<file path="src/rtl/endme_multicycle_core.sv">
// Multi-cycle EnDMe accumulator core: 9-bit ISA, req/ack instruction and data
// memory ports, carry/zero flags, HALT state and a saturating retire counter.
module endme_multicycle_core #(
   parameter int DATA_W = 8,
   parameter int PC_W   = 16,
   parameter int RET_W  = 16
) (
   input  logic              CLK,
   input  logic              RESET,
   output logic              imem_req,
   output logic [PC_W-1:0]   imem_addr,
   input  logic              imem_ack,
   input  logic [8:0]        imem_rdata,
   output logic              dmem_req,
   output logic              dmem_we,
   output logic [DATA_W-1:0] dmem_addr,
   output logic [DATA_W-1:0] dmem_wdata,
   input  logic              dmem_ack,
   input  logic [DATA_W-1:0] dmem_rdata,
   output logic              halted,
   output logic [DATA_W-1:0] acc_out,
   output logic [1:0]        flags_out,
   output logic [RET_W-1:0]  retired
);

   // state  | meaning
   // IDLE   | out of reset, one cycle before the first fetch
   // FETCH  | imem_req high, waiting for imem_ack
   // EXEC   | decode and execute IR (single cycle)
   // MEM    | dmem_req high for LD/ST, waiting for dmem_ack
   // HALT   | stopped, only reset leaves
   localparam logic [2:0] S_IDLE  = 3'd0;
   localparam logic [2:0] S_FETCH = 3'd1;
   localparam logic [2:0] S_EXEC  = 3'd2;
   localparam logic [2:0] S_MEM   = 3'd3;
   localparam logic [2:0] S_HALT  = 3'd4;

   localparam logic [3:0] OP_MOVR = 4'h0;
   localparam logic [3:0] OP_MOVA = 4'h1;
   localparam logic [3:0] OP_ADD  = 4'h2;
   localparam logic [3:0] OP_SUB  = 4'h3;
   localparam logic [3:0] OP_AND  = 4'h4;
   localparam logic [3:0] OP_OR   = 4'h5;
   localparam logic [3:0] OP_XOR  = 4'h6;
   localparam logic [3:0] OP_SHL  = 4'h7;
   localparam logic [3:0] OP_SHR  = 4'h8;
   localparam logic [3:0] OP_LD   = 4'h9;
   localparam logic [3:0] OP_ST   = 4'hA;
   localparam logic [3:0] OP_BZ   = 4'hB;
   localparam logic [3:0] OP_JMP  = 4'hC;
   localparam logic [3:0] OP_CMP  = 4'hD;
   localparam logic [3:0] OP_HALT = 4'hF;

   localparam logic [8:0] IR_NOP = 9'h0E0;

   logic [2:0]        state_q, state_d;
   logic [PC_W-1:0]   pc_q, pc_d;
   logic [DATA_W-1:0] acc_q, acc_d;
   logic [DATA_W-1:0] regs_q [16];
   logic [DATA_W-1:0] regs_d [16];
   logic              c_q, c_d, z_q, z_d;
   logic [8:0]        ir_q, ir_d;
   logic [RET_W-1:0]  ret_q, ret_d;
   logic              ret_inc;

   logic [3:0]        op;
   logic [DATA_W-1:0] rn;
   logic [DATA_W:0]   sum_w, diff_w, shl_w, shr_w;
   logic [DATA_W-1:0] alu_res;
   logic              alu_c;

   assign op = ir_q[7:4];
   assign rn = regs_q[ir_q[3:0]];

   // Shifts run one bit wider so the last bit shifted out lands in the spare bit.
   always_comb begin
      sum_w   = {1'b0, acc_q} + {1'b0, rn};
      diff_w  = {1'b0, acc_q} - {1'b0, rn};
      shl_w   = {1'b0, acc_q} << rn[2:0];
      shr_w   = {acc_q, 1'b0} >> rn[2:0];
      alu_res = acc_q;
      alu_c   = c_q;
      case (op)
         OP_ADD:         begin alu_res = sum_w[DATA_W-1:0];  alu_c = sum_w[DATA_W];  end
         OP_SUB, OP_CMP: begin alu_res = diff_w[DATA_W-1:0]; alu_c = diff_w[DATA_W]; end
         OP_AND:         alu_res = acc_q & rn;
         OP_OR:          alu_res = acc_q | rn;
         OP_XOR:         alu_res = acc_q ^ rn;
         OP_SHL:         begin alu_res = shl_w[DATA_W-1:0];  alu_c = shl_w[DATA_W];  end
         OP_SHR:         begin alu_res = shr_w[DATA_W:1];    alu_c = shr_w[0];       end
         default:        ;
      endcase
   end

   always_comb begin
      state_d = state_q;
      pc_d    = pc_q;
      acc_d   = acc_q;
      regs_d  = regs_q;
      c_d     = c_q;
      z_d     = z_q;
      ir_d    = ir_q;
      ret_inc = 1'b0;
      case (state_q)
         S_IDLE:  state_d = S_FETCH;
         S_FETCH: if (imem_ack) begin
            ir_d    = imem_rdata;
            pc_d    = pc_q + PC_W'(1);
            state_d = S_EXEC;
         end
         S_EXEC: begin
            state_d = S_FETCH;
            ret_inc = 1'b1;
            if (ir_q[8]) begin
               acc_d = DATA_W'(ir_q[7:0]);
            end else begin
               case (op)
                  OP_MOVR: acc_d = rn;
                  OP_MOVA: regs_d[ir_q[3:0]] = acc_q;
                  OP_ADD, OP_SUB, OP_AND, OP_OR, OP_XOR, OP_SHL, OP_SHR: begin
                     acc_d = alu_res;
                     z_d   = (alu_res == '0);
                     c_d   = alu_c;
                  end
                  OP_CMP: begin
                     z_d = (alu_res == '0);
                     c_d = alu_c;
                  end
                  OP_BZ:   if (z_q) pc_d = PC_W'(rn);
                  OP_JMP:  pc_d = PC_W'(rn);
                  OP_LD, OP_ST: begin
                     state_d = S_MEM;
                     ret_inc = 1'b0;
                  end
                  OP_HALT: state_d = S_HALT;
                  default: ;
               endcase
            end
         end
         S_MEM: if (dmem_ack) begin
            if (op == OP_LD) begin
               acc_d = dmem_rdata;
               z_d   = (dmem_rdata == '0);
            end
            ret_inc = 1'b1;
            state_d = S_FETCH;
         end
         S_HALT:  ;
         default: state_d = S_IDLE;
      endcase
      ret_d = (ret_inc && (ret_q != '1)) ? ret_q + RET_W'(1) : ret_q;
   end

   always_ff @(posedge CLK or negedge RESET) begin
      if (!RESET) begin
         state_q <= S_IDLE;
         pc_q    <= '0;
         acc_q   <= '0;
         c_q     <= 1'b0;
         z_q     <= 1'b0;
         ir_q    <= IR_NOP;
         ret_q   <= '0;
         for (int i = 0; i < 16; i++) regs_q[i] <= '0;
      end else begin
         state_q <= state_d;
         pc_q    <= pc_d;
         acc_q   <= acc_d;
         c_q     <= c_d;
         z_q     <= z_d;
         ir_q    <= ir_d;
         ret_q   <= ret_d;
         regs_q  <= regs_d;
      end
   end

   // Request strobes decode straight from state so async reset drops them at once.
   assign imem_req   = (state_q == S_FETCH);
   assign imem_addr  = pc_q;
   assign dmem_req   = (state_q == S_MEM);
   assign dmem_we    = (state_q == S_MEM) && (op == OP_ST);
   assign dmem_addr  = rn;
   assign dmem_wdata = acc_q;
   assign halted     = (state_q == S_HALT);
   assign acc_out    = acc_q;
   assign flags_out  = {c_q, z_q};
   assign retired    = ret_q;

endmodule

</file>
<file path="config.mk">
export PLATFORM = asap7
export DESIGN_NAME = endme_multicycle_core
export DESIGN_NICKNAME = d
export VERILOG_FILES = /design/src/rtl/endme_multicycle_core.sv
export SDC_FILE = /design/constraint.sdc
export NUM_CORES = 1
export LEC_CHECK = 0
export BUFFER_PORTS_ARGS = -buffer_cell BUFx2_ASAP7_75t_R
export CORE_AREA = 1 1 21 29.2
export CORNER = TC
export CTS_BUF_LIST = BUFx2_ASAP7_75t_R
export DETAILED_ROUTE_END_ITERATION = 8
export DIE_AREA = 0 0 22 30.2
export GPL_TIMING_DRIVEN = 0
export SYNTH_ARGS = -nofsm -noshare
export SYNTH_HDL_FRONTEND = slang
export SYNTH_SLANG_ARGS = --single-unit
</file>
<file path="constraint.sdc">
# times in ps, capacitances in fF
create_clock -name CLK -period 660 [get_ports CLK]
set_input_delay 99 -clock CLK [delete_from_list [all_inputs] [get_ports CLK]]
set_output_delay 99 -clock CLK [all_outputs]
set_load 2 [all_outputs]
</file>
Word level (Yosys, flattened, before mapping)
Index checks and enable logic that the tools add are counted.
W data, S select, Z words.
{"block": "totals", "latch_bits": 0, "inputBits": 21, "memories": 0, "wordCells": 117, "ramBits": 0, "mem_bits_ro": 0, "regBits": 182, "out_inout_bits": 62}
{"block": "classes", "eq_ne": 27, "shift": 2, "n_mul": 0, "n_addsub": 4, "muxes": 32, "order_cmp": 2, "reduce_logical": 21, "n_bitwise": 6, "div": 0}
{"cell": "$bwmux W128", "count": 1}
{"cell": "$pmux W16 S2", "count": 2}
{"cell": "$pmux W8 S7", "count": 1}
{"cell": "$mux W16", "count": 3}
{"cell": "$mux W8", "count": 6}
{"cell": "$add A16 B1 Y16 const B", "count": 2}
{"cell": "$bmux W8 S4", "count": 1}
{"cell": "$demux W8 S4", "count": 1}
{"cell": "$pmux W8 S2", "count": 2}
{"cell": "$eq A4 B4 Y1 const B", "count": 7}
{"cell": "$eq A4 B3 Y1 const B", "count": 4}
{"cell": "$logic_not A8 Y1", "count": 2}
{"cell": "$ne A16 B16 Y1 const B", "count": 1}
{"cell": "$pmux W3 S5", "count": 1}
{"cell": "$reduce_and A5 Y1", "count": 2}
{"cell": "$add A8 B8 Y9", "count": 1}
{"cell": "$mux W3", "count": 3}
{"cell": "$shl A8 B3 Y9", "count": 1}
{"cell": "$shr A9 B3 Y9", "count": 1}
{"cell": "$sub A8 B8 Y9", "count": 1}
{"cell": "$and A8 B8 Y8", "count": 1}
{"cell": "$eq A4 B2 Y1 const B", "count": 2}
{"cell": "$or A8 B8 Y8", "count": 1}
{"cell": "$reduce_and A4 Y1", "count": 2}
{"cell": "28 further kinds", "count": 45}

Depth between registers and ports, before layout
Gate-level depths: netlist of the first run.
{"block": "logic_depth", "word_depth": 10, "ltp_mapped": 18, "ltp_nobuf": 15}

Least setup slack after synthesis of the first run
Ideal clock, no wire load.
{"block": "synth_path", "path_type": "register to register", "from": "register ir_q[1]", "to": "register z_q", "n_path_buf": 4, "setup_slack_ps": 111.0, "t_arrival_ps": 530.0, "period_less_slack_ps": 549.0, "t_required_ps": 641.0, "stages_incl_launch_ff": 19, "setup_ps": 19.0, "cell_sequence": "DFFASRHQNx1 > BUFx12f > BUFx6f > NAND2x1 > OA211x2 > OA33x2 > NAND2x2 > INVx2 > BUFx6f > BUFx6f > FAx1 > INVx1 > MAJx2 > MAJx2 > XNOR2x2 > OA211x2 > AO22x1 > AND4x1 > AO31x2"}
{"block": "synth_between", "elab_chain_len": 10, "elab_cells_between_ends": 16, "cone_classes": "2 x add/sub; 2 x shift; 7 x mux; 4 x bitwise; 1 x reduce/logical"}
{"element": "from (decl)", "line_no": "62", "rtl": "logic [8:0] ir_q, ir_d;"}
{"element": "from (signal assigned)", "line_no": "170", "rtl": "ir_q <= ir_d;"}
{"element": "$not A4 Y5 (not written as such) *", "line_no": "73", "rtl": "assign rn = regs_q[ir_q[3:0]];"}
{"element": "$bmux W8 S4 *", "line_no": "73"}
{"element": "$mux W8 (not written as such) * (2 in series)", "line_no": "73"}
{"element": "net dmem_addr[1]", "line_no": "16", "rtl": "output logic [DATA_W-1:0] dmem_addr,"}
{"element": "$sub A8 B8 Y9, or another cell as far along", "line_no": "78", "rtl": "diff_w = {1'b0, acc_q} - {1'b0, rn};"}
{"element": "$pmux W8 S7 *", "line_no": "83", "rtl": "case (op)"}
{"element": "$logic_not A8 Y1 *", "line_no": "122, 126"}
{"element": "$mux W1 *"}
{"element": "$mux W1 *", "line_no": "114", "rtl": "if (ir_q[8]) begin"}
{"element": "$pmux W1 S2 *", "line_no": "104", "rtl": "case (state_q)"}
{"element": "to (signal assigned)", "line_no": "169", "rtl": "z_q <= z_d;"}
{"element": "to (decl)", "line_no": "61", "rtl": "logic c_q, c_d, z_q, z_d;"}
The timed path passes the listed nets; every way through them passes the cells marked *. The select of a mux whose other input is x is not followed.
A chain may end at the register's enable or synchronous reset.

Final worst setup path of the first run
{"block": "layout_path", "from": "register ir_q[0]", "to": "register z_q"}
{"block": "layout_between", "elab_chain_len": 10, "elab_cells_between_ends": 16, "cone_classes": "2 x add/sub; 2 x shift; 7 x mux; 4 x bitwise; 1 x reduce/logical"}
{"element": "$not A4 Y5 (not written as such) *", "line_no": "73"}
{"element": "$bmux W8 S4 *", "line_no": "73"}
{"element": "$mux W8 (not written as such) * (2 in series)", "line_no": "73"}
{"element": "$sub A8 B8 Y9, or another cell as far along", "line_no": "78"}
{"element": "$pmux W8 S7 *", "line_no": "83"}
{"element": "$logic_not A8 Y1 *", "line_no": "122, 126"}
{"element": "$mux W1 *"}
{"element": "$mux W1 *", "line_no": "114"}
{"element": "$pmux W1 S2 *", "line_no": "104"}
Every way passes the cells marked *; elsewhere a longest branch is shown, timed or not. The select of a mux whose other input is x is not followed.

==> flow_summary.toml, run 1 <==
[final_layout]
layout.cells.non_filler = 1882
layout-drive-gt1-share_pct = 36.0
syn_to_final_growth_pct = 13.7
final_net_count = 1684
num-fill-cells = 2783
antenna_cells = 0
fin_util_pct = 37.1

[sta]
max_freq_mhz = 1560
finalCritPeriodShare_pct = 96.9
rsz0062_at_grt = "false"
worst_pin_slew_ps = 145
finalMaxSlewViolations = 0
fin_ws_ps = 20.5
timing.hold.ws_ps = 17.5
setup_viol = 0
period_minus_slack_ps = 640
max_slew_margin_pct = 54.7
hold_violations = 0
tns_ps = 0
fin_skew_ps = 13.5

[global_route]
grt_pass1_vias = 12563
grt_max_degree = 67
grt-ovfl-total = 0
grt_pass1_wl_mm = 7.73
track_usage_pct = 9.70

[worst_setup_path]
end_kind = "register"
required_ps = 739
arrival_ps = 719
crit_path_max_fanout = 11
worstSetupStartpointType = "register"
path_class = "reg2reg"

[synthesis]
synth_top_area_cell = "DFFASRHQNx1"
avgSynthCellArea_sq_um = 0.133
synthFlopType = "DFFASRHQNx1"
synth-seq-cells = 182
syn_inst = 1374
synth_common_cells = "229 x NAND2x1, 182 x DFFASRHQNx1, 160 x OA21x2"
yosysMostFrequentCell = "NAND2x1"
yosys.area.top_type_share_pct = 37.8
yosysSeqAreaShare_pct = 37.8
netlist_area_sq_um = 182
synth_cell_type_count = 51
yosys_warnings = 1
async_flop_share_pct = 100
synthTopCellsByArea = "DFFASRHQNx1 38%, NAND2x1 11%, OA21x2 9.0%"

[place]
gp_congestion = 0.608
dpl.cell_count = 1848
dp_hpwl_mm = 4.08
pre_cts_ws_ps = 47.6
numPortBuffers = 82

[floorplan]
die_area_sq_um = 664
core.rowCount = 104
pin_count = 83
die_w_microns = 22
die_h_microns = 30.2
start_util_pct = 32.6
fp.coreArea_sq_um = 560

[power]
peakVddDrop_uv = 3530
power.density_nw_per_um2 = 10500
leakagePower_nw = 154

[flow_run]
maxCapViolCount = 0

[drt]
dr_wl_m3_mm = 2.90
via_per_inst = 7.64
dr.pass1.iters = 4
vias = 14385
drc = 0
avgRoutedWirePerCell_microns = 2.86
wl_m2_mm = 1.84
detail-route-antenna-nets = 0
routed.top_layer = "M5"
drt_iter0_drc = 350
routed_wl_mm = 5.38
wl_m4_microns = 449

[clocking]
numCtsBuffers = 17
cts_root_buf = "BUFx2"
cts_tree = "done"
cts_resized = 0
clk_latency_ps = 103
cts_buffer_depth = 2
ctsHtreeMaxLevel = 4
clk_pin_slew_ps = 52
clock_sinks = 182

[outcome]
status = "complete, no violations"

[worst_hold_path]
worstHoldPathType = "in2async"
-- cell type report --
cell class	count	area [sq um]	area share, %
Tie cell	182	7.96	3.84
Sequential cell	182	69.0	33.3
Buffer	119	10.0	4.83
Clock buffer	18	1.31	0.633
Inverter	138	6.17	2.97
Timing Repair Buffer	87	7.48	3.61
Multi-Input combinational cell	934	97.1	46.8
Clock inverter	14	2.22	1.07
Tap cell	208	6.07	2.93
-- timing repair --
action | in CTS | in global routing
hold buffers | 2 | 0
setup buffers | 0 | 0
endpoints found under the hold margin | 2 | 0
-- where the power goes --
group	leakage (nW)	total [mW]	switching, mW	internal (mW)
logic	124	1.64	0.933	0.703
clock network	2.99	0.173	0.132	0.0415
registers	27.0	0.367	0.0563	0.311
-- per-stage QoR --
stage | area [sq um] | total power [mW]
floorplan | 190 | 1.68
global placement | 202 | 1.99
detailed placement | 204 | 2.00
CTS | 207 | 2.17
global route | 207 | 2.25
finish | 207 | 2.18
-- registers in the layout, indices dropped and copies added, names as in the netlist --
signal and cells:
regs_q 128, imem_addr 16, state_q 3, ir_q 9, z_q 1, acc_out 8
c_q 1, retired 16
-- routing by layer --
metal / GRT usage [%] / up-vias
M1: - / 5082
M2: 20.3 / 8255
M3: 21.8 / 952
M4: 1.98 / 96
M5: 2.72 / 0
M6: 0 / 0
M7: 0 / -
-- worst paths after layout --
check                                       start                        end  slack, ps  cells after the start
min reg2reg                regs_q[99]$_DFFE_PN0P_     regs_q[99]$_DFFE_PN0P_         67                      2
max in group asynchronous                   RESET     regs_q[85]$_DFFE_PN0P_        499                      5
min in group CLK                    imem_rdata[3]        ir_q[3]$_DFFE_PN0P_         21                      3
min                                         RESET  imem_addr[15]$_DFFE_PN0P_         17                      3
max                           ir_q[0]$_DFFE_PN0P_            z_q$_DFFE_PN0P_         20                     17
max reg2reg                   ir_q[0]$_DFFE_PN0P_            z_q$_DFFE_PN0P_         20                     17
-- cells in the final DEF (no fill, tap or decap), types with 4 or more instances in the layout --
cell	instances
NOR2x1	21
BUFx4f	5
OR3x1	78
MAJx2	8
BUFx6f	5
AO32x1	5
BUFx2	194
NAND2x1	229
AND2x2	43
AO221x1	14
INVx1	132
AND4x1	10
AOI21x1	5
OA211x2	74
AO21x1	64
AOI221x1	4
TIEHIx1	182
INVx2	6
NOR3x1	11
AND5x1	10
AOI211x1	11
AO22x1	4
OR4x1	25
DFFASRHQNx1	182
OR2x2	19
OA21x2	160
OA33x2	6
AOI22x1	5
OAI21x1	19
AND3x1	48
OA22x2	4
XNOR2x2	26
BUFx3	13
-- kinds of logic after synthesis --
kind of cell               after synthesis  synth area share, %
AOI/OAI and AO/OA                      386                 23.9
xor gates and xnor gates                29                 2.57
adders and majority gates               10                0.800
buffers and inverters                  257                 8.88
DFF                                    182                 37.8
other                                    1               0.0240
and+or+nand+nor                        509                 25.9
-- worst max-delay path, cell delays in order, from the launching register on --
cell and delay (ps):
DFFASRHQNx1 101, INVx2 18, BUFx2 36, OA211x2 50, OA33x2 56, NAND2x2 27
INVx2 14, BUFx6f 23, BUFx6f 24, FAx1 31, INVx1 27, MAJx2 36
MAJx2 32, XNOR2x2 30, OA211x2 26, AO22x1 22, AND4x1 35, AO31x2 22
Note: power is estimated with default switching activity, not from simulation.
==> run 2: changes to the inputs <==
clock period = 820 ps   (was 660 ps; I/O delays follow)
==> run 2 against run 1 <==
  * Clock-buffer cell count is the same
  * Combinational power decreased by 20%
  * Via count shrank 0.76%
  * Die area is the same
  * Cell area about the same
  * Global-route usage about the same
  * First-iteration DRC count did not move
  * Sequential cell count is the same
  * Setup slack better by 160 ps
  * Register-to-register slack gained 160 ps
  * Maximum frequency hardly changed
  * Final cell count about the same
==> flow_summary.toml, run 2 (synthesized netlist as in run 1, its figures left out) <==
[clocking]
cts_setup_buffers = 0
cts_resized = 0
numCtsBuffers = 17
clk_pin_slew_ps = 52
clk_latency_ps = 102
ctsHtreeMaxLevel = 4
cts_buffer_depth = 2
clock_sinks = 182
ctsHoldBuffers = 0
cts_root_buf = "BUFx2"
cts_tree = "done"

[floorplan]
fp.coreArea_sq_um = 560
core.rowCount = 104
die_area_sq_um = 664
die_w_microns = 22
pin_count = 83
die_h_microns = 30.2
start_util_pct = 32.6

[power]
switching_share_pct = 51.5
switching_power_mw = 0.903
leakagePower_nw = 154
seq_power_share_pct = 16.9
peakVddDrop_uv = 2850
power.density_nw_per_um2 = 8460
combPwrFrac_pct = 75.2
clock_power_share_pct = 7.9
intPower_mw = 0.849
finalPower_mw = 1.75

[sta]
period_minus_slack_ps = 640
worst_pin_slew_ps = 151
timing.hold.ws_ps = 22.2
max_slew_margin_pct = 52.9
finalMaxSlewViolations = 0
tns_ps = 0
finalCritPeriodShare_pct = 78.1
hold_violations = 0
rsz0062_at_grt = "false"
setup_viol = 0
max_freq_mhz = 1560
fin_skew_ps = 13.2

[place]
dp_hpwl_mm = 4.08
numPortBuffers = 82
dpl.cell_count = 1848
gp_congestion = 0.608

[drt]
dr_wl_m3_mm = 2.91
dr.pass1.iters = 4
drt_iter0_drc = 350
drc = 0
vias = 14276
via_per_inst = 7.59
routed.top_layer = "M6"
routed_wl_mm = 5.37
detail-route-antenna-nets = 0
wl_m2_mm = 1.81
wl_m4_microns = 461
avgRoutedWirePerCell_microns = 2.85

[worst_setup_path]
worstRegToRegCells = 17
crit_path_max_fanout = 11
end_kind = "register"
r2r_slack_ps = 180
worstSetupStartpointType = "register"
path_class = "reg2reg"
required_ps = 899
worstReg2RegEnd = "z_q$_DFFE_PN0P_"
arrival_ps = 719
r2r_start = "ir_q[0]$_DFFE_PN0P_"

[global_route]
grt_max_degree = 67
grt_pass1_vias = 12552
track_usage_pct = 9.69
grt-ovfl-total = 0
grt_pass1_wl_mm = 7.73

[final_layout]
largest_register_ffs = 128
layout_commonest_cell = "NAND2x1"
final_cell_mix = "229 x NAND2x1, 193 x BUFx2, 182 x DFFASRHQNx1, 182 x TIEHIx1, 160 x OA21x2"
top_register = "regs_q"
syn_to_final_growth_pct = 13.7
final_net_count = 1683
layout-drive-gt1-share_pct = 35.9
antenna_cells = 0
layout.cells.non_filler = 1881

[outcome]
status = "complete, no violations"

[flow_run]
maxCapViolCount = 0

[worst_hold_path]
worstHoldPathType = "in2async"
[run 2: cell count changes in the layout (fill, tap and decap cells not counted), sizes merged]
cell,before,now
BUF,224,223
[run 2: metal layers]
layer,GRT usage [%],vias to the layer above
M5,2.72,2
M2,20.2,8129
M3,21.8,971
M6,0,0
M1,-,5081
M4,1.99,93
M7,0,-
[run 2: critical path, cell delays in order, from the launching register on]
cell and delay, ps:
DFFASRHQNx1 101, INVx2 18, BUFx2 36, OA211x2 50
OA33x2 56, NAND2x2 26, INVx2 14, BUFx6f 23
BUFx6f 24, FAx1 31, INVx1 27, MAJx2 36
MAJx2 32, XNOR2x2 30, OA211x2 26, AO22x1 22
AND4x1 35, AO31x2 22
[run 2: metrics by stage]
stage	setup slack, ps	util, %	area (sq um)
final	180	37.0	207
after global routing	174	37.0	207
after CTS	192	37.0	207
after detailed placement	208	36.4	204
after global placement	213	36.2	202
after floorplan	271	-	190
[run 2: area by class of cell]
cell class              count  area (sq um)
plain buffers             119          10.0
clock buffers              18          1.31
clock inverters            14          2.22
fillers                  2782           352
inverters                 138          6.17
multi-input cells         934          97.1
flip-flops and latches    182          69.0
well taps                 208          6.07
tie cells                 182          7.96
repair buffers             86          7.41
[run 2: power groups by stage]
stage	sequential [mW]	combinational, mW	clock [mW]
after floorplan	0.294	1.06	0
after CTS	0.296	1.31	0.141
after global routing	0.299	1.36	0.149
after global placement	0.303	1.30	0
after detailed placement	0.303	1.31	0
final	0.295	1.32	0.139
[run 2: worst max-delay path by stage]
stage / end / from / cells after the start
after floorplan: z_q$_DFFE_PN0P_ / ir_q[1]$_DFFE_PN0P_ / 18
after global placement: z_q$_DFFE_PN0P_ / ir_q[0]$_DFFE_PN0P_ / 17
after detailed placement: z_q$_DFFE_PN0P_ / ir_q[0]$_DFFE_PN0P_ / 17
after CTS: z_q$_DFFE_PN0P_ / ir_q[0]$_DFFE_PN0P_ / 17
after global routing: z_q$_DFFE_PN0P_ / ir_q[0]$_DFFE_PN0P_ / 17
final: z_q$_DFFE_PN0P_ / ir_q[0]$_DFFE_PN0P_ / 17
==> run 3: changes to the inputs <==
ABC_AREA = 1   (was not set)
CORE_AREA = 1 1 21.5 29.9   (was 1 1 21 29.2)
DIE_AREA = 0 0 22.5 30.9   (was 0 0 22 30.2)
clock period = 570 ps   (was 820 ps; I/O delays follow)
==> run 3 against run 2 <==
  * Synthesized cell count increased by 13%
  * Die area increased by 4.6%
  * Critical path depth increased by 4
  * Total power increased by 21%
  * Cell area increased by 6.4%
  * Final cell count increased by 12%
  * Critical path type unchanged
  * Maximum frequency increased by 17%
  * Highest routed layer is now M5
  * Synthesized area increased by 5.1%
  * Hold slack got worse by 6.7 ps
  * First-iteration DRC count decreased by 37%
  * Setup slack got worse by 160 ps
  * Clock skew decreased by 3.1 ps
==> flow_summary.toml, run 3 <==
[synthesis]
synth-simple-area-share_pct = 27.1
synth_cell_type_count = 44
syn_inst = 1553
synth-seq-cells = 182
async_flop_share_pct = 100
synthFlopType = "DFFASRHQNx1"
yosys_warnings = 1
synth_common_cells = "270 x NOR2x1, 258 x INVx1, 191 x AO21x1"
synthTopCellsByArea = "DFFASRHQNx1 36%, NOR2x1 12%, AO21x1 8.7%"
synth_compound_area_share_pct = 24.1
synth_top_area_cell = "DFFASRHQNx1"
yosysSeqAreaShare_pct = 36.0
synth_comb_area_leader = "simple AND/OR/NAND/NOR gates"
netlist_area_sq_um = 192
synth_xor_area_share_pct = 1.60
yosys.area.top_type_share_pct = 36.0
yosysMostFrequentCell = "NOR2x1"
avgSynthCellArea_sq_um = 0.123
yosys.area_share.adder_pct = 0.418

[worst_hold_path]
worstHoldPathType = "in2reg"
hold-path-cell-count = 3
min_from = "imem_rdata[3]"

[floorplan]
fp.coreArea_sq_um = 586
core.rowCount = 106
pin_count = 83
die_area_sq_um = 695
start_util_pct = 32.7
die_w_microns = 22.5
die_h_microns = 30.9

[power]
finalPower_mw = 2.13
peakVddDrop_uv = 3080
leakagePower_nw = 167
power.density_nw_per_um2 = 9640

[global_route]
grt_max_degree = 66
top_usage_layer = "M3"
grt-ovfl-total = 0
track_usage_pct = 8.91
grtUsagem2_pct = 18.4
use_m3_pct = 21.0
grt_pass1_wl_mm = 7.64
use_m4_pct = 1.15
grt_pass1_vias = 12954

[drt]
routed_wl_mm = 5.19
dr.pass1.iters = 4
avgRoutedWirePerCell_microns = 2.47
drc = 0
via_per_inst = 6.91
drt_iter0_drc = 220
detail-route-antenna-nets = 0
vias = 14527

[clocking]
numCtsBuffers = 17
cts_buffer_depth = 2
clock_sinks = 182
cts_root_buf = "BUFx2"
cts_tree = "done"
clk_latency_ps = 96
clk_pin_slew_ps = 50
ctsHtreeMaxLevel = 4

[sta]
fin_skew_ps = 10.2
fin_ws_ps = 22.1
hold_violations = 0
tns_ps = 0
setup_viol = 0
max_freq_mhz = 1830
finalMaxSlewViolations = 0
timing.hold.ws_ps = 15.6
finalCritPeriodShare_pct = 96.1
worst_pin_slew_ps = 135
rsz0062_at_grt = "false"
max_slew_margin_pct = 57.8
period_minus_slack_ps = 548

[final_layout]
syn_to_final_growth_pct = 15.1
layout-drive-gt1-share_pct = 20.4
final_cell_mix = "270 x NOR2x1, 255 x INVx1, 191 x AO21x1"
finalInstanceArea_sq_um = 221
layout_commonest_cell = "NOR2x1"
fin_util_pct = 37.7
layout.cells.non_filler = 2103
final_net_count = 1901
largest_register_ffs = 128
antenna_cells = 0
top_register = "regs_q"

[worst_setup_path]
r2r_start = "ir_q[0]$_DFFE_PN0P_"
crit_path_start = "ir_q[0]$_DFFE_PN0P_"
crit_family = "simple AND/OR/NAND/NOR gates"
path_class = "reg2reg"
required_ps = 646
arrival_ps = 624
cp_slowest_stage_delay_ps = 67
crit_path_max_fanout = 10
end_kind = "register"
critPathSlowestCell = "DFFASRHQNx1"
worstRegToRegCells = 21
path_buf_inv = 4
cp.depth = 21
crit_chain = "BUFx6f > BUFx3 > NOR2x2 > BUFx3 > AOI21x1 > OAI21x1 > NOR2x1 > NOR2x2 > NAND3x1 > INVx1 > FAx1 > AO22x1 > AOI21x1 > NAND2x1 > NOR2x1 > NAND2x1 > AOI21x1 > NAND3x1 > NOR3x1 > NAND3x1 > AOI21x1"
worstSetupStartpointType = "register"
cpMostUsedCell = "AOI21x1"

[place]
gp_congestion = 0.606
placed_area_sq_um = 213
pre_cts_ws_ps = -47.4
dpl.cell_count = 2031
numPortBuffers = 82
dp_hpwl_mm = 3.98

[flow_run]
maxCapViolCount = 0

[outcome]
status = "complete, no violations"
run 3: cell count changes in the layout (fill, tap and decap cells not counted), moves of 68 or more:
| cell | before | now |
|---|---|---|
| NAND2x1 | 229 | 100 |
| INVx1 | 132 | 255 |
| AO21x1 | 64 | 191 |
| OA21x2 | 160 | 29 |
| NOR2x1 | 21 | 270 |
| AOI21x1 | 5 | 84 |
| OA211x2 | 74 | 6 |
run 3: logic make-up (layout without fill, tap and decap cells):
| kind of cell | Yosys count | count (layout) |
|---|---|---|
| fa+ha+maj | 5 | 5 |
| flops | 182 | 182 |
| buf+inv | 370 | 527 |
| simple gates | 537 | 537 |
| compound gates | 439 | 439 |
| other cells | 1 | 182 |
| xor+xnor | 19 | 19 |
run 3: metal layers:
| layer | wire [microns] | share of wire (%) |
|---|---|---|
| M4 | 359 | 6.9 |
| M5 | 118 | 2.3 |
| M2 | 1740 | 33 |
| M3 | 2970 | 57 |
| M6 | 0 | 0 |
| M7 | 0 | 0 |
run 3: tightest hold or removal path: stages:
cell	delay (ps)
BUFx2	15
AND3x1	16
AO21x1	18
run 3: cell type report:
type	count	area, sq um
well taps	212	6.18
multi-input cells	1000	102
inverters	270	12.2
tie cells	182	7.96
clock inverters	13	1.60
plain buffers	98	9.23
repair buffers	127	11.0
flip-flops and latches	182	69.0
fillers	2969	365
clock buffers	19	1.39
run 3: final timing paths:
path / endpoint / slack [ps]
min in group asynchronous: regs_q[46]$_DFFE_PN0P_ / 20
worst min-delay path: ir_q[3]$_DFFE_PN0P_ / 16
max in group asynchronous: ir_q[6]$_DFFE_PN1P_ / 421
worst max register to register: z_q$_DFFE_PN0P_ / 22
worst max-delay path: z_q$_DFFE_PN0P_ / 22
worst min register to register: retired[15]$_DFFE_PN0P_ / 53
run 3: report_power, final:
group          switching (mW)  internal (mW)
clock                   0.146         0.0463
combinational           0.982          0.536
sequential             0.0539          0.362
run 3: repair_timing:
item,4_1_cts,5_1_grt
hold endpoints to repair,19,0
setup buffers,6,33
gates cloned,0,1
endpoints found under the setup margin,8,5
pin swaps,3,14
hold buffers,2,0
gates resized for setup,6,17
